**config.mk**
```make
export PLATFORM = ihp-sg13g2
export DESIGN_NAME = mem_lsu
export DESIGN_NICKNAME = d
export VERILOG_FILES = /design/src/rtl/mem_lsu.sv
export SDC_FILE = /design/constraint.sdc
export NUM_CORES = 1
export LEC_CHECK = 0
export BUFFER_PORTS_ARGS = -buffer_cell sg13g2_buf_2
export CELL_PAD_IN_SITES_DETAIL_PLACEMENT = 1
export CELL_PAD_IN_SITES_GLOBAL_PLACEMENT = 1
export CORE_ASPECT_RATIO = 1.5
export CORE_MARGIN = 20
export CORE_UTILIZATION = 39
export DETAILED_ROUTE_END_ITERATION = 10
export GPL_TIMING_DRIVEN = 0
export PLACE_DENSITY = 0.91
export SLEW_MARGIN = 20
export SYNTH_ARGS = -nofsm -noshare
export SYNTH_HDL_FRONTEND = slang
export SYNTH_SLANG_ARGS = --single-unit
```
**constraint.sdc**
```tcl
create_clock -name clk -period 2.5 [get_ports clk]
set_input_delay 0.75 -clock clk [delete_from_list [all_inputs] [get_ports clk]]
set_output_delay 0.75 -clock clk [all_outputs]
set_load 0.01 [all_outputs]
```
**src/rtl/mem_lsu.sv**
```systemverilog
// MEM-stage load/store unit: decodes the memory op, drives a req/ack data bus,
// aligns/extends load data and stalls the pipeline while the access is outstanding.
module mem_lsu #(
   parameter int unsigned ADDR_W = 32
) (
   input  logic              clk,
   input  logic              rst,
   input  logic [5:0]        stall,
   input  logic [3:0]        mem_op,
   input  logic [31:0]       mem_addr,
   input  logic [31:0]       mem_sdata,
   input  logic [31:0]       mem_wdata,
   input  logic [4:0]        mem_wd,
   input  logic              mem_wreg,
   input  logic [31:0]       mem_pc,
   output logic [31:0]       wdata0,
   output logic [4:0]        mem_wd0,
   output logic              mem_wreg0,
   output logic [31:0]       mem_pc_o,
   output logic              stallreq_mem,
   output logic              excp_adel,
   output logic              excp_ades,
   output logic              dbus_req,
   output logic              dbus_we,
   output logic [ADDR_W-1:0] dbus_addr,
   output logic [3:0]        dbus_sel,
   output logic [31:0]       dbus_wdata,
   input  logic              dbus_ack,
   input  logic [31:0]       dbus_rdata
);

   typedef enum logic [1:0] {IDLE, WAIT, DONE} state_t;

   localparam logic [3:0] OP_LB = 4'd1, OP_LBU = 4'd2, OP_LH = 4'd3, OP_LHU = 4'd4,
                          OP_LW = 4'd5, OP_SB = 4'd6, OP_SH = 4'd7, OP_SW = 4'd8;

   state_t            state_q, state_d;
   logic [31:0]       load_q, load_d;
   logic              ld_en;
   logic              we_q;
   logic [ADDR_W-1:0] addr_q;
   logic [3:0]        sel_q;
   logic [31:0]       wdata_q;
   logic [3:0]        op_q;
   logic [1:0]        lane_q;

   logic              is_load, is_store, mis, issue;
   logic [3:0]        sel_c;
   logic [31:0]       wdata_c;
   logic              unused_stall;

   assign unused_stall = ^{stall[5], stall[3:0]};

   // Pick the addressed byte/half of a full bus word and extend it
   function automatic logic [31:0] extend(input logic [3:0] op, input logic [1:0] lane,
                                          input logic [31:0] d);
      logic [7:0]  b;
      logic [15:0] h;
      b = d[{lane, 3'b000} +: 8];
      h = lane[1] ? d[31:16] : d[15:0];
      case (op)
         OP_LB:   extend = {{24{b[7]}}, b};
         OP_LBU:  extend = {24'd0, b};
         OP_LH:   extend = {{16{h[15]}}, h};
         OP_LHU:  extend = {16'd0, h};
         default: extend = d;
      endcase
   endfunction

   // Op decode, alignment check and bus lane/data encoding
   always_comb begin
      is_load  = (mem_op >= OP_LB) && (mem_op <= OP_LW);
      is_store = (mem_op >= OP_SB) && (mem_op <= OP_SW);
      case (mem_op)
         OP_LH, OP_LHU, OP_SH: mis = mem_addr[0];
         OP_LW, OP_SW:         mis = |mem_addr[1:0];
         default:              mis = 1'b0;
      endcase
      issue = (is_load || is_store) && !mis;
      case (mem_op)
         OP_LB, OP_LBU, OP_SB: sel_c = 4'b0001 << mem_addr[1:0];
         OP_LH, OP_LHU, OP_SH: sel_c = mem_addr[1] ? 4'b1100 : 4'b0011;
         default:              sel_c = 4'b1111;
      endcase
      case (mem_op)
         OP_SB:   wdata_c = {4{mem_sdata[7:0]}};
         OP_SH:   wdata_c = {2{mem_sdata[15:0]}};
         default: wdata_c = mem_sdata;
      endcase
   end

   always_comb begin
      state_d      = state_q;
      ld_en        = 1'b0;
      load_d       = 32'd0;
      wdata0       = 32'd0;
      mem_wd0      = 5'd0;
      mem_wreg0    = 1'b0;
      mem_pc_o     = 32'd0;
      stallreq_mem = 1'b0;
      excp_adel    = 1'b0;
      excp_ades    = 1'b0;
      dbus_req     = 1'b0;
      dbus_we      = 1'b0;
      dbus_addr    = '0;
      dbus_sel     = 4'd0;
      dbus_wdata   = 32'd0;
      if (!rst) begin
         mem_wd0   = mem_wd;
         mem_pc_o  = mem_pc;
         excp_adel = is_load && mis;
         excp_ades = is_store && mis;
         wdata0    = mem_wdata;
         mem_wreg0 = mem_wreg && !is_store && !mis;
         case (state_q)
            IDLE: begin
               if (issue) begin
                  dbus_req     = 1'b1;
                  stallreq_mem = 1'b1;
                  dbus_we      = is_store;
                  dbus_addr    = ADDR_W'(mem_addr);
                  dbus_sel     = sel_c;
                  dbus_wdata   = wdata_c;
                  load_d       = extend(mem_op, mem_addr[1:0], dbus_rdata);
                  ld_en        = dbus_ack;
                  state_d      = dbus_ack ? DONE : WAIT;
               end
            end
            WAIT: begin
               dbus_req     = 1'b1;
               stallreq_mem = 1'b1;
               dbus_we      = we_q;
               dbus_addr    = addr_q;
               dbus_sel     = sel_q;
               dbus_wdata   = wdata_q;
               load_d       = extend(op_q, lane_q, dbus_rdata);
               ld_en        = dbus_ack;
               if (dbus_ack) state_d = DONE;
            end
            DONE: begin
               if (is_load) wdata0 = load_q;
               if (!stall[4]) state_d = IDLE;
            end
            default: state_d = IDLE;
         endcase
      end
   end

   // Bus fields are latched at issue so they stay stable through WAIT
   always_ff @(posedge clk) begin
      if (rst) begin
         state_q <= IDLE;
         load_q  <= 32'd0;
         we_q    <= 1'b0;
         addr_q  <= '0;
         sel_q   <= 4'd0;
         wdata_q <= 32'd0;
         op_q    <= 4'd0;
         lane_q  <= 2'd0;
      end else begin
         state_q <= state_d;
         if (ld_en) load_q <= load_d;
         if (state_q == IDLE && issue) begin
            we_q    <= is_store;
            addr_q  <= ADDR_W'(mem_addr);
            sel_q   <= sel_c;
            wdata_q <= wdata_c;
            op_q    <= mem_op;
            lane_q  <= mem_addr[1:0];
         end
      end
   end

endmodule

```
**ihp-sg13g2_excerpts/config.mk**
```make
# Some lines of ihp-sg13g2/config.mk
# A value set with ?= is a default, which the design's own settings replace.
export DONT_USE_CELLS += \
sg13g2_lgcp_1 \
sg13g2_sighold \
sg13g2_slgcp_1 \
sg13g2_dfrbp_2
export CORE_MARGIN ?= 17.5
export PLACE_DENSITY ?= 0.65
export MIN_ROUTING_LAYER    ?= Metal2
export MAX_ROUTING_LAYER    ?= Metal5
```
**ihp-sg13g2_excerpts/tech.lef**
```lef
# Some lines of ihp-sg13g2/lef/sg13g2_tech.lef
LAYER Metal2
  TYPE ROUTING ;
  DIRECTION VERTICAL ;
  PITCH 0.48 ;
  WIDTH 0.20 ;
END Metal2
LAYER Metal3
  TYPE ROUTING ;
  DIRECTION HORIZONTAL ;
  PITCH 0.42 ;
  WIDTH 0.20 ;
END Metal3
LAYER Metal4
  TYPE ROUTING ;
  DIRECTION VERTICAL ;
  PITCH 0.48 ;
  WIDTH 0.20 ;
END Metal4
LAYER Metal5
  TYPE ROUTING ;
  DIRECTION HORIZONTAL ;
  PITCH 0.42 ;
  WIDTH 0.20 ;
END Metal5
# Some lines of ihp-sg13g2/lef/sg13g2_stdcell.lef
SITE CoreSite
  CLASS CORE ;
  SIZE 0.48 BY 3.78 ;
END CoreSite
```
**ihp-sg13g2_excerpts/setRC.tcl**
```tcl
# Some lines of ihp-sg13g2/setRC.tcl
# Resistance in kohm and capacitance in pF, per um of wire. Final timing uses extracted values instead.
set_layer_rc -layer Metal2 -resistance 2.53519E-03 -capacitance 1.69121E-04
set_layer_rc -layer Metal3 -resistance 1.54329E-03 -capacitance 1.82832E-04
set_layer_rc -layer Metal4 -resistance 6.31424E-04 -capacitance 1.66454E-04
set_layer_rc -layer Metal5 -resistance 6.84051E-04 -capacitance 8.57431E-05
set_wire_rc -signal -resistance 2.07259E-03 -capacitance 1.73072E-04
set_wire_rc -clock -resistance 2.48603E-03 -capacitance 1.44812E-04
```
**ihp-sg13g2_excerpts/cells.lib**
```liberty
/* Parts of the Liberty data used for synthesis and timing (excerpt, values as in the source).
   Cells: for some kinds of gate, the type with the most total area after synthesis (run 1). It also
   covers part of the worst setup path after layout (run 1). Some of that path's arcs have their
   delay table, with only the index points near the path's slews and loads. Of an arc's conditions,
   only those that set its delay on the path are kept. Everything else is left out. */
/* ihp-sg13g2/lib/sg13g2_stdcell_typ_1p20V_25C.lib */
library (sg13g2_stdcell_typ_1p20V_25C) {
  delay_model : table_lookup;
  capacitive_load_unit (1,pf);
  leakage_power_unit : "1pW";
  time_unit : "1ns";
  voltage_unit : "1V";
  input_threshold_pct_fall : 50;
  input_threshold_pct_rise : 50;
  nom_temperature : 25;
  nom_voltage : 1.2;
  output_threshold_pct_fall : 50;
  output_threshold_pct_rise : 50;
  slew_lower_threshold_pct_fall : 20;
  slew_lower_threshold_pct_rise : 20;
  slew_upper_threshold_pct_fall : 80;
  slew_upper_threshold_pct_rise : 80;
  operating_conditions (sg13g2_stdcell_typ_1p20V_25C) {
    process : 1;
    temperature : 25;
    voltage : 1.2;
  }
  lu_table_template (TIMING_DELAY_7x7ds1) {
    variable_1 : input_net_transition;
    variable_2 : total_output_net_capacitance;
  }
  cell (sg13g2_a21oi_1) {
    area : 9.072;
    cell_leakage_power : 114.477;
    pin (Y) {
      direction : "output";
      function : "!((A1*A2)+B1)";
    }
    pin (A1) {
      direction : "input";
      capacitance : 0.00301392;
    }
    pin (A2) {
      direction : "input";
      capacitance : 0.00304949;
    }
    pin (B1) {
      direction : "input";
      capacitance : 0.00287829;
    }
  }
  cell (sg13g2_a21oi_2) {
    area : 14.5152;
    pin (Y) {
      direction : "output";
      function : "!((A1*A2)+B1)";
      timing () {
        related_pin : "A1";
        timing_sense : negative_unate;
        timing_type : combinational;
        cell_fall (TIMING_DELAY_7x7ds1) {
          index_1 ("0.0186, 0.0966, 0.174");
          index_2 ("0.001, 0.0468, 0.078");
          values ( \
            "0.0360945, 0.133629, 0.197825", \
            "0.0637239, 0.17566, 0.240317", \
            "0.0806653, 0.212489, 0.280869" \
          );
        }
      }
      timing () {
        related_pin : "A2";
        timing_sense : negative_unate;
        timing_type : combinational;
        cell_fall (TIMING_DELAY_7x7ds1) {
          index_1 ("0.0186, 0.0966");
          index_2 ("0.001, 0.0468, 0.078");
          values ( \
            "0.0407251, 0.137925, 0.202065", \
            "0.0687005, 0.175312, 0.239961" \
          );
        }
      }
    }
    pin (A1) {
      direction : "input";
      capacitance : 0.00581304;
    }
    pin (A2) {
      direction : "input";
      capacitance : 0.00608028;
    }
    pin (B1) {
      direction : "input";
      capacitance : 0.00564011;
    }
  }
  cell (sg13g2_buf_1) {
    area : 7.2576;
    pin (X) {
      direction : "output";
      function : "A";
      timing () {
        related_pin : "A";
        timing_sense : positive_unate;
        timing_type : combinational;
        cell_rise (TIMING_DELAY_7x7ds1) {
          index_1 ("0.0186, 0.0966, 0.174, 0.3294");
          index_2 ("0.001, 0.0234, 0.039");
          values ( \
            "0.0497009, 0.115315, 0.158891", \
            "0.0829743, 0.149228, 0.192875", \
            "0.103788, 0.170779, 0.214343", \
            "0.132908, 0.202704, 0.246186" \
          );
        }
      }
    }
    pin (A) {
      direction : "input";
      capacitance : 0.00226339;
    }
  }
  cell (sg13g2_buf_2) {
    area : 9.072;
    pin (X) {
      direction : "output";
      function : "A";
      timing () {
        related_pin : "A";
        timing_sense : positive_unate;
        timing_type : combinational;
        cell_rise (TIMING_DELAY_7x7ds1) {
          index_1 ("0.174, 0.3294");
          index_2 ("0.001, 0.0468");
          values ( \
            "0.117733, 0.190429", \
            "0.152792, 0.229717" \
          );
        }
      }
    }
    pin (A) {
      direction : "input";
      capacitance : 0.00261926;
    }
  }
  cell (sg13g2_buf_8) {
    area : 23.5872;
    pin (X) {
      direction : "output";
      function : "A";
      timing () {
        related_pin : "A";
        timing_sense : positive_unate;
        timing_type : combinational;
        cell_fall (TIMING_DELAY_7x7ds1) {
          index_1 ("0.0186, 0.0966");
          index_2 ("0.001, 0.1872");
          values ( \
            "0.0630408, 0.128584", \
            "0.100198, 0.166951" \
          );
        }
      }
    }
    pin (A) {
      direction : "input";
      capacitance : 0.00856578;
    }
  }
  cell (sg13g2_dfrbpq_1) {
    area : 48.9888;
    cell_leakage_power : 510.516;
    pin (Q) {
      direction : "output";
      function : "IQ";
    }
    pin (CLK) {
      direction : "input";
      capacitance : 0.00276968;
    }
    pin (D) {
      direction : "input";
      capacitance : 0.00141962;
    }
    pin (RESET_B) {
      direction : "input";
      capacitance : 0.00508666;
    }
    ff (IQ,IQN) {
      clear : "RESET_B'";
      clocked_on : "CLK";
      next_state : "D";
    }
  }
  cell (sg13g2_inv_4) {
    area : 10.8864;
    pin (Y) {
      direction : "output";
      function : "!(A)";
      timing () {
        related_pin : "A";
        timing_sense : negative_unate;
        timing_type : combinational;
        cell_rise (TIMING_DELAY_7x7ds1) {
          index_1 ("0.0186, 0.0966");
          index_2 ("0.001, 0.0936");
          values ( \
            "0.01671, 0.0844096", \
            "0.031066, 0.126824" \
          );
        }
      }
    }
    pin (A) {
      direction : "input";
      capacitance : 0.0112211;
    }
  }
  cell (sg13g2_nand2_1) {
    area : 7.2576;
    cell_leakage_power : 81.2456;
    pin (Y) {
      direction : "output";
      function : "!(A*B)";
    }
    pin (A) {
      direction : "input";
      capacitance : 0.00288593;
    }
    pin (B) {
      direction : "input";
      capacitance : 0.00297812;
    }
  }
  cell (sg13g2_o21ai_1) {
    area : 9.072;
    pin (Y) {
      direction : "output";
      function : "!((A1+A2)*B1)";
      timing () {
        related_pin : "B1";
        timing_sense : negative_unate;
        timing_type : combinational;
        when : "(!A1 * A2)";
        cell_rise (TIMING_DELAY_7x7ds1) {
          index_1 ("0.0186, 0.0966");
          index_2 ("0.001, 0.0234");
          values ( \
            "0.0262113, 0.103863", \
            "0.049992, 0.147256" \
          );
        }
      }
    }
    pin (A1) {
      direction : "input";
      capacitance : 0.00337155;
    }
    pin (A2) {
      direction : "input";
      capacitance : 0.0033406;
    }
    pin (B1) {
      direction : "input";
      capacitance : 0.00320963;
    }
  }
}
```
Word level (Yosys, flattened, before mapping)
Cells that the tools add are included.
{"block": "totals", "word_cells": 90, "ff_bits": 109}
{"block": "classes", "shift": 3, "n_mux": 41, "eq_ne": 17, "order_cmp": 4, "n_reduce_logical": 17}
{"operator": "$mux 32", "n": 9}
{"operator": "$pmux 32 s2", "n": 4}
{"operator": "$pmux 32 s4", "n": 2}
{"operator": "$shiftx 32x6->8", "n": 2}
{"operator": "$mux 16", "n": 2}
{"operator": "$eq 4x3->1 const B", "n": 5}
{"operator": "$eq 4x2->1 const B", "n": 4}
{"operator": "$pmux 4 s2", "n": 2}
{"operator": "$mux 4", "n": 3}
{"operator": "$mux 1", "n": 9}
{"operator": "$eq 4x1->1 const B", "n": 2}
{"operator": "$logic_and 1x1->1", "n": 8}
{"operator": "$mux 2", "n": 4}
{"operator": "$pmux 1 s2", "n": 4}
{"operator": "$ne 2x2->1 const B", "n": 3}
{"operator": "$pmux 2 s3", "n": 1}
{"operator": "$reduce_or 3->1", "n": 2}
{"operator": "$mux 5", "n": 1}
{"operator": "$eq 4x4->1 const B", "n": 1}
{"operator": "$ge 4x1->1 const B", "n": 1}
{"operator": "$ge 4x3->1 const B", "n": 1}
{"operator": "$le 4x3->1 const B", "n": 1}
{"operator": "$le 4x4->1 const B", "n": 1}
{"operator": "$reduce_or 2->1", "n": 2}
{"operator": "7 further kinds", "n": 8}

Logic depth before layout (Yosys ltp)
Gate-level depths: netlist (run 1).
{"block": "logic_depth", "depth_word": 8, "ltp_mapped": 12, "mapped_depth_nobuf": 6}

Worst setup path after synthesis (run 1)
OpenSTA, ideal clock, no wires.
{"block": "synth_timing", "path_type": "input to output", "from": "input mem_op[0]", "to": "output dbus_addr[23]", "cell_stages": 12, "t_arrival_ns": 1.717, "path_slack_ns": 0.033, "cell_sequence": "buf_16 or3_1 buf_4 nor2_2 o21ai_1 buf_4 a21oi_2 buf_8 buf_8 buf_8 nand2_1 a21oi_1"}
{"block": "synth_via", "elab_chain_cells": 8, "elab_cells_between_ends": 20, "classes_between": "order compare (4); eq/ne (5); mux (4); reduce/logical (7)"}
{"element": "start, declared", "line": "9", "source": "input logic [3:0] mem_op,"}
{"element": "$eq 4x3->1 (tied with other cells)", "line": "74", "source": "case (mem_op)"}
{"element": "$reduce_or 3->1 / $reduce_or 2->1 (equally long branches)", "line": "74"}
{"element": "$pmux 1 s2", "line": "74"}
{"element": "$logic_not 1->1", "line": "79", "source": "issue = (is_load || is_store) && !mis;"}
{"element": "$logic_and 1x1->1 *", "line": "79"}
{"element": "$mux 32 *", "line": "117", "source": "if (issue) begin"}
{"element": "$pmux 32 s2 *", "line": "115", "source": "case (state_q)"}
{"element": "$mux 32 *", "line": "108", "source": "if (!rst) begin"}
{"element": "end, declared", "line": "25", "source": "output logic [ADDR_W-1:0] dbus_addr,"}
Mark *: on every way between the ends. The rest lies on a longest branch, timed or not.

Worst setup path after layout (run 1)
{"block": "layout_timing", "from": "input mem_op[2]", "to": "output dbus_sel[3]"}
{"block": "layout_via", "elab_chain_cells": 8, "elab_cells_between_ends": 25, "classes_between": "order compare (4); eq/ne (8); mux (5); reduce/logical (8)"}
{"element": "$eq 4x3->1 (tied with other cells)", "line": "74, 80"}
{"element": "$reduce_or 3->1 / $reduce_or 2->1 (equally long branches)", "line": "74, 80"}
{"element": "$pmux 1 s2", "line": "74"}
{"element": "$logic_not 1->1", "line": "79"}
{"element": "$logic_and 1x1->1", "line": "79"}
{"element": "$mux 4 *", "line": "117"}
{"element": "$pmux 4 s2 *", "line": "115"}
{"element": "$mux 4 *", "line": "108"}
{"element": "end, declared", "line": "26", "source": "output logic [3:0] dbus_sel,"}
Marked as above.

The excerpt's cells in the synthesized netlist (run 1)
{"lib_cell": "dfrbpq_1", "n": 107, "total_area_um2": 5241.8}
{"lib_cell": "nand2_1", "n": 327, "total_area_um2": 2373.2}
{"lib_cell": "a21oi_1", "n": 230, "total_area_um2": 2086.6}
{"lib_cell": "buf_1", "n": 67, "total_area_um2": 486.3}
{"lib_cell": "buf_2", "n": 36, "total_area_um2": 326.6}
{"lib_cell": "buf_8", "n": 12, "total_area_um2": 283.0}
{"lib_cell": "o21ai_1", "n": 30, "total_area_um2": 272.2}
{"lib_cell": "a21oi_2", "n": 3, "total_area_um2": 43.5}
{"lib_cell": "inv_4", "n": 1, "total_area_um2": 10.9}
{"lib_cell": "types not in the excerpt (25)", "n": 372, "total_area_um2": 3933.4}
{"lib_cell": "all cells", "n": 1185, "total_area_um2": 15057.4}

Cell delays on the worst setup path of the routed design (run 1)
Extracted parasitics: loads include the wires, and delays are computed at the effective capacitance, not at the whole load.
{"block": "layout_launch", "path_type": "input to output", "port_arrival_ns": 0.7500}
{"lib_cell": "buf_16", "arc": "A -> X", "edges": "fall -> fall", "input_wire_delay_ns": 0.0006, "in_slew_ns": 0.0012, "fanout": 5, "load_cap_pF": 0.0431, "arc_delay_ns": 0.0621}
{"lib_cell": "inv_4", "arc": "A -> Y", "edges": "fall -> rise", "input_wire_delay_ns": 0.0009, "in_slew_ns": 0.0231, "fanout": 6, "load_cap_pF": 0.0320, "arc_delay_ns": 0.0404}
{"lib_cell": "o21ai_1", "arc": "A2 -> Y", "edges": "rise -> fall", "input_wire_delay_ns": 0.0006, "in_slew_ns": 0.0394, "fanout": 1, "load_cap_pF": 0.0059, "arc_delay_ns": 0.0669}
{"lib_cell": "a221oi_1", "arc": "B1 -> Y", "edges": "fall -> rise", "input_wire_delay_ns": 0.0001, "in_slew_ns": 0.0532, "fanout": 1, "load_cap_pF": 0.0128, "arc_delay_ns": 0.2138}
{"lib_cell": "buf_2", "arc": "A -> X", "edges": "rise -> rise", "input_wire_delay_ns": 0.0003, "in_slew_ns": 0.2192, "fanout": 3, "load_cap_pF": 0.0221, "arc_delay_ns": 0.1618}
{"lib_cell": "a21oi_2", "arc": "A2 -> Y", "edges": "rise -> fall", "input_wire_delay_ns": 0.0005, "in_slew_ns": 0.0605, "fanout": 1, "load_cap_pF": 0.0111, "arc_delay_ns": 0.0782}
{"lib_cell": "buf_8", "arc": "A -> X", "edges": "fall -> fall", "input_wire_delay_ns": 0.0001, "in_slew_ns": 0.0552, "fanout": 4, "load_cap_pF": 0.0666, "arc_delay_ns": 0.1034}
{"lib_cell": "buf_16", "arc": "A -> X", "edges": "fall -> fall", "input_wire_delay_ns": 0.0006, "in_slew_ns": 0.0400, "fanout": 3, "load_cap_pF": 0.0439, "arc_delay_ns": 0.0806}
{"lib_cell": "buf_16", "arc": "A -> X", "edges": "fall -> fall", "input_wire_delay_ns": 0.0017, "in_slew_ns": 0.0246, "fanout": 2, "load_cap_pF": 0.0125, "arc_delay_ns": 0.0680}
{"lib_cell": "o21ai_1", "arc": "B1 -> Y", "edges": "fall -> rise", "input_wire_delay_ns": 0.0002, "in_slew_ns": 0.0186, "fanout": 2, "load_cap_pF": 0.0135, "arc_delay_ns": 0.0696}
{"lib_cell": "buf_1", "arc": "A -> X", "edges": "rise -> rise", "input_wire_delay_ns": 0.0002, "in_slew_ns": 0.1648, "fanout": 1, "load_cap_pF": 0.0108, "arc_delay_ns": 0.1306}
{"lib_cell": "a21oi_2", "arc": "A1 -> Y", "edges": "rise -> fall", "input_wire_delay_ns": 0.0002, "in_slew_ns": 0.0560, "fanout": 1, "load_cap_pF": 0.0145, "arc_delay_ns": 0.0801}
{"lib_cell": "buf_2", "arc": "A -> X", "edges": "fall -> fall", "input_wire_delay_ns": 0.0005, "in_slew_ns": 0.0651, "fanout": 1, "load_cap_pF": 0.0172, "arc_delay_ns": 0.1046}
{"block": "layout_path_end", "t_arrival_ns": 2.0167, "required_ns": 1.7500, "path_slack_ns": -0.2667}

==> results of run 1 <==
final timing paths:
path,from,endpoint,cells after the start
max,mem_op[2],dbus_sel[3],13
max reg2reg,state_q[0]$_SDFFE_PP0P_,wdata_q[11]$_SDFFE_PP0P_,27
min,wdata_q[19]$_SDFFE_PP0P_,wdata_q[19]$_SDFFE_PP0P_,2
min reg2reg,wdata_q[19]$_SDFFE_PP0P_,wdata_q[19]$_SDFFE_PP0P_,2
routing by layer:
layer   global-route usage [%]  share of wire (%)  vias up
Metal1                       -                  -     5311
Metal4                   1.828                 11        4
Metal3                   18.25                 36      824
Metal2                   37.85                 52     5948
Metal5                       0              0.031        -
kinds of logic (layout without fill, tap and decap cells):
group / count (synthesis) / count (layout) / synth area share, %
and+or+nand+nor: 537 / 537 / 28.73
other: 1 / 107 / 0.04820
xor gates and xnor gates: 2 / 2 / 0.1928
AOI/OAI and AO/OA: 336 / 336 / 22.60
DFF: 107 / 107 / 34.81
muxes: 27 / 27 / 3.253
buffers and inverters: 175 / 742 / 10.36
state kept, by name (all words and copies together) (netlist names):
signal and flops:
addr_q 32, load_q 32, op_q 4, sel_q 4, state_q 2, wdata_q 32, we_q 1
power breakdown:
group          internal, mW  total, mW  switching (mW)
Combinational         0.660       1.44           0.780
Clock                 0.967       1.55           0.582
Sequential             2.49       2.55          0.0570
Total                  4.12       5.54            1.42
final cells by class:
class / count / area (µm²) / share of cell area, %
Buffer: 118 / 1450 / 6.281
Clock buffer: 17 / 749.3 / 3.247
Clock inverter: 5 / 27.22 / 0.1179
Inverter: 49 / 283.0 / 1.226
Multi-Input combinational cell: 902 / 8938 / 38.73
Sequential cell: 107 / 5242 / 22.71
Tie cell: 107 / 776.6 / 3.365
Timing Repair Buffer: 553 / 5614 / 24.32
stage by stage:
step | hold WS, ps | area, µm²
6_report | 302.5 | 23080
2_1_floorplan | 264.5 | 15830
3_5_place_dp | 287.8 | 19260
5_1_grt | 314.8 | 23080
3_3_place_gp | 281.9 | 18590
4_1_cts | 299.3 | 21590
worst min-delay path: cells and delay by family, from the launching register on:
kind | cells | cell delay [ps]
AOI/OAI and AO/OA | 1 | 50
DFF | 1 | 180
and+or+nand+nor | 1 | 40
cells in the final DEF (no fill, tap or decap), types with 20 or more instances in the layout:
cell type,netlist,final
nand2_1,327,256
nor2b_1,56,54
nand3_1,23,23
nand2_2,1,72
inv_1,47,51
and2_1,21,21
o21ai_1,30,30
tiehi,1,107
buf_1,67,245
nor2_1,31,27
buf_8,12,30
nand2b_1,20,20
nor3_1,25,24
a21oi_2,3,77
a21oi_1,230,156
a221oi_1,48,48
dfrbpq_1,107,107
mux2_1,27,27
buf_16,1,41
buf_2,36,355
what timing repair did:
item	in CTS	in global routing
setup endpoints to repair	106	140
setup buffers	83	93
hold buffers	0	0
gates resized for setup	169	167
endpoints found under the hold margin	0	0
pin swaps	31	72
==> flow_summary.toml, run 1 <==
[logic_synthesis]
synth_area_mm2 = 0.01506
synth_area_leader_cell = "dfrbpq_1"
synth.lib_cells_used.distinct = 34
synth.cells.most_frequent = "nand2_1, a21oi_1, dfrbpq_1"
synth_flop_cell = "dfrbpq_1"
yosysTopAreaCellShare_pct = 34.81
number_of_instances_in_the_synthesized_netlist = 1185
yosys_reg_bits = 107
post_synth.cell_area_avg_um2 = 12.71
yosysSeqAreaShare_pct = 34.81
synth.top_cells.by_area = "dfrbpq_1, nand2_1, a21oi_1, a221oi_1, nor2b_1"
synthMostInstantiatedCell = "nand2_1"
yosys_warnings = 1

[die]
rows = 62
dieWidth_um = 200.4
initial_core_util_pct = 40.20
num_tap_cells = 0
core_area_mm2 = 0.03746
fp.dieArea_mm2 = 0.05625
floorplan.io_pins = 322
floorplan.die.height_um = 280.7

[run_status]
outcome = "complete, but fails checks"
violations = "fanout limit, setup timing"

[place]
post-dp-hpwl_um = 46180
place_congestion = 0.6013
io_buffers = 305
dp_worst_setup_slack_ps = -921.2
dpl.cell_count = 1688

[critical_path]
required_ps = 1750
timing.critical_path.slowest_stage_cell = "a221oi_1"
start_kind = "input pin"
crit_chain = "buf_16, inv_4, o21ai_1, a221oi_1, buf_2, a21oi_2, buf_8, buf_16, buf_16, o21ai_1, buf_1, a21oi_2, buf_2"
critical_path.n_buffers_inverters = 8
critical-path-top-delay-family = "buffers and inverters"
worst-setup-path-type = "input pin to primary output"
crit_path_frequent_cell = "buf_16"
r2r_slack_ps = -20
critPathMaxFanout = 6
timing.critical_path.arrival_ps = 2020
crit_path_max_incr_delay_ps = 210
element_type_at_the_critical_path_end = "primary output"

[sta]
hold_viol_final = 0
max-slew-margin-rel_pct = 88.29
setup_total_negative_slack_ps = -15640
timing.fmax_mhz = 361.4
max_slew_violations = 0
max_fanout_violation_count = 1
rsz0062_at_grt = "yes"
final.period_utilization_pct = 110.7
postLayoutSetupSlackWorst_ps = -266.7
period_minus_slack_ps = 2767
skew_ps = 17.59
tightest_slew_ps = 293.6
setup_viol = 107

[clock_tree]
cts_buffer_depth = 2
numClockSinks = 107
cts_max_level = 4
cts_tree = "built"
clk_pin_slew_worst_paths_ps = 30
worst_skew_pair.late_latency_ps = 320
cts_made_buffers = 17
clockRootBuffer = "buf_8"

[routing]
metal3_length_um = 24910
wl_metal2_um = 35780
drc_violation_count_after_routing = 0
dr.pass1.iters = 5
routedWlPerCell_um = 36.76
1st_iter_drt_viols = 1023
metal4_wirelength_um = 7589
detail_route.vias_per_cell = 6.505
route.final.wire_length_um = 68300
ant_nets = 0
num_vias = 12090

[power]
total_power_mw = 5.542
pwr_density_cell_mw_per_mm2 = 240.1
vdd_ir_drop_max_v = 0.01409
total_leakage_power_nw = 846.1

[global_routing]
antenna_found_initial = 0
global_route_wire_length_before_repair_um = 86100
gr-usage-all-layers_pct = 13.90
grt_overflow = 0
grt_start_max_net_pins = 17
grt_pass1_vias = 10930

[worst_hold_path]
min-delay-path-class = "flop to flop"

[cells_and_area]
fillerInstances = 2763
end_of_flow_core_utilization_pct = 61.61
antenna_cells_inserted = 0
area_delta_synth_final_pct = 53.27
instances_no_fill = 1858
fin_nets = 2034
layout-drive-gt1-share_pct = 32.78

[flow_run]
timing.max_cap.violations = 0
Note: power is estimated with default switching activity, not from simulation.
==> run 2, diff against run 1 <==
--- a/config.mk
+++ b/config.mk
@@ -11,6 +11,7 @@
 export CORE_ASPECT_RATIO = 1.5
 export CORE_MARGIN = 20
 export CORE_UTILIZATION = 39
+export CTS_BUF_LIST = sg13g2_buf_4 sg13g2_buf_8
 export DETAILED_ROUTE_END_ITERATION = 10
 export GPL_TIMING_DRIVEN = 0
 export PLACE_DENSITY = 0.91
==> flow_summary.toml, run 2 (synthesis results as in run 1) <==
[run_status]
outcome = "complete, but fails checks"
violations = "fanout limit, setup timing"

[sta]
max-slew-margin-rel_pct = 87.18
postLayoutSetupSlackWorst_ps = -277.8
period_minus_slack_ps = 2778
max_slew_violations = 0
final.period_utilization_pct = 111.1
rsz0062_at_grt = "yes"
setup_viol = 105
hold_viol_final = 0
timing.fmax_mhz = 360.0
max_fanout_violation_count = 1
hold_ws_ps = 298.5
skew_ps = 9.576
tightest_slew_ps = 321.4

[clock_tree]
worst_skew_pair.late_latency_ps = 240
cts_max_level = 4
cts_buffer_depth = 2
numClockSinks = 107
clockRootBuffer = "buf_8"
post_cts_hold_buffer_count = 0
clk_pin_slew_worst_paths_ps = 40
cts_made_buffers = 17
cts_tree = "built"

[routing]
num_vias = 11380
route.final.wire_length_um = 62580
drc_violation_count_after_routing = 0
detail_route.vias_per_cell = 6.246
routedWlPerCell_um = 34.35
1st_iter_drt_viols = 801
ant_nets = 0
dr.pass1.iters = 5

[die]
num_tap_cells = 0
floorplan.die.height_um = 280.7
initial_core_util_pct = 40.20
rows = 62
core_area_mm2 = 0.03746
dieWidth_um = 200.4
fp.dieArea_mm2 = 0.05625
floorplan.io_pins = 322

[critical_path]
worst-setup-path-type = "input pin to primary output"
required_ps = 1750
r2r_slack_ps = 170
timing.rr.start = "state_q[0]$_SDFFE_PP0P_"
timing.critical_path.slowest_stage_cell = "or3_1"
crit_path_max_incr_delay_ps = 170
start_kind = "input pin"
worstRegToRegCells = 24
r2r_end = "sel_q[3]$_SDFFE_PP0P_"
critPathMaxFanout = 6
crit_chain = "buf_8, or3_1, nor2_2, o21ai_1, buf_4, a21oi_2, buf_8, buf_16, buf_16, buf_2, o21ai_1, a21oi_1, buf_2"
timing.critical_path.arrival_ps = 2030
element_type_at_the_critical_path_end = "primary output"

[cells_and_area]
finish.instance_area_mm2 = 0.02249
layout-drive-gt1-share_pct = 35.13
antenna_cells_inserted = 0
mostFrequentLayoutCells = "buf_2, nand2_1, buf_1"
fin_nets = 1998
top_regs = "addr_q x32, load_q x32, wdata_q x32"
fillerInstances = 2796
area_delta_synth_final_pct = 49.39
layout_commonest_cell = "buf_2"

[global_routing]
antenna_found_initial = 0
grt.busiest_layer = "Metal2"
groute.layer.metal4.usage_pct = 1.080
grt_overflow = 0
globalRoutemetal3Util_pct = 18.01
grt_start_max_net_pins = 17
gr-usage-all-layers_pct = 13.83
grt_pass1_vias = 10850
global_route_wire_length_before_repair_um = 85620
grt.metal2_usage_pct = 38.56

[worst_hold_path]
worst_hold_path.endpoint = "wdata_q[19]$_SDFFE_PP0P_"
min-delay-path-class = "flop to flop"
holdPathStages = 2
holdCritStartpoint = "wdata_q[19]$_SDFFE_PP0P_"

[power]
total_leakage_power_nw = 872.2
vdd_ir_drop_max_v = 0.007221
total_power_mw = 4.875
pwr_density_cell_mw_per_mm2 = 216.7

[place]
post-dp-hpwl_um = 46180
place_congestion = 0.6013
placed_cell_area_mm2 = 0.01926
io_buffers = 305

[flow_run]
timing.max_cap.violations = 0
-- run 2: worst max-delay path, delay by kind of cell --
kind | cells | cell delay [ps]
simple gates | 2 | 270
compound gates | 4 | 370
buf+inv | 7 | 630
-- run 2: power breakdown --
part           switching [mW]  internal [mW]  total, mW
clock                   0.470          0.503      0.974
combinational           0.735          0.618       1.35
sequential             0.0553           2.49       2.55
-- run 2: worst max-delay path by stage --
| stage | from | end | slack [ps] | cells after the start |
|---|---|---|---|---|
| detailed placement | mem_op[3] | dbus_wdata[25] | -920 | 15 |
| CTS | mem_op[2] | dbus_wdata[29] | -270 | 15 |
| floorplan | mem_op[0] | dbus_addr[23] | 30 | 12 |
| global route | mem_op[0] | dbus_sel[2] | -370 | 13 |
| global placement | mem_op[0] | dbus_sel[3] | -350 | 12 |
| finish | mem_op[1] | dbus_sel[2] | -280 | 13 |
-- run 2: layout make-up --
| class | instances | area, µm² | share of cell area (%) |
|---|---|---|---|
| multi-input combinational | 902 | 9103 | 40.47 |
| sequential | 107 | 5242 | 23.30 |
| timing repair buffer | 516 | 5198 | 23.11 |
| buffer | 119 | 1470 | 6.533 |
| tie | 107 | 776.6 | 3.452 |
| clock buffer | 17 | 401.0 | 1.783 |
| inverter | 49 | 277.6 | 1.234 |
| clock inverter | 5 | 27.22 | 0.1210 |
-- run 2: stage by stage --
stage | std cells | setup slack (ps) | util (%) | setup TNS, ps
after detailed placement | 1688 | -921.2 | 51.42 | -54280
after CTS | 1801 | -270.5 | 57.37 | -17260
final | 1822 | -277.8 | 60.05 | -19750
after floorplan | 1291 | 33.19 | - | 0
after global routing | 1822 | -369.7 | 60.05 | -27040
after global placement | 1596 | -347.8 | 49.64 | -17760
-- run 2: timing repair --
action | 4_1_cts | 5_1_grt
cloned | 0 | 0
gates resized for setup | 206 | 145
pin swaps | 46 | 46
setup buffers | 94 | 42
endpoints found under the setup margin | 106 | 169
-- run 2: layer usage --
metal   wire (µm)  vias up
Metal5         82        -
Metal4       6018       18
Metal3      23230      668
Metal2      33250     5452
Metal1          -     5242
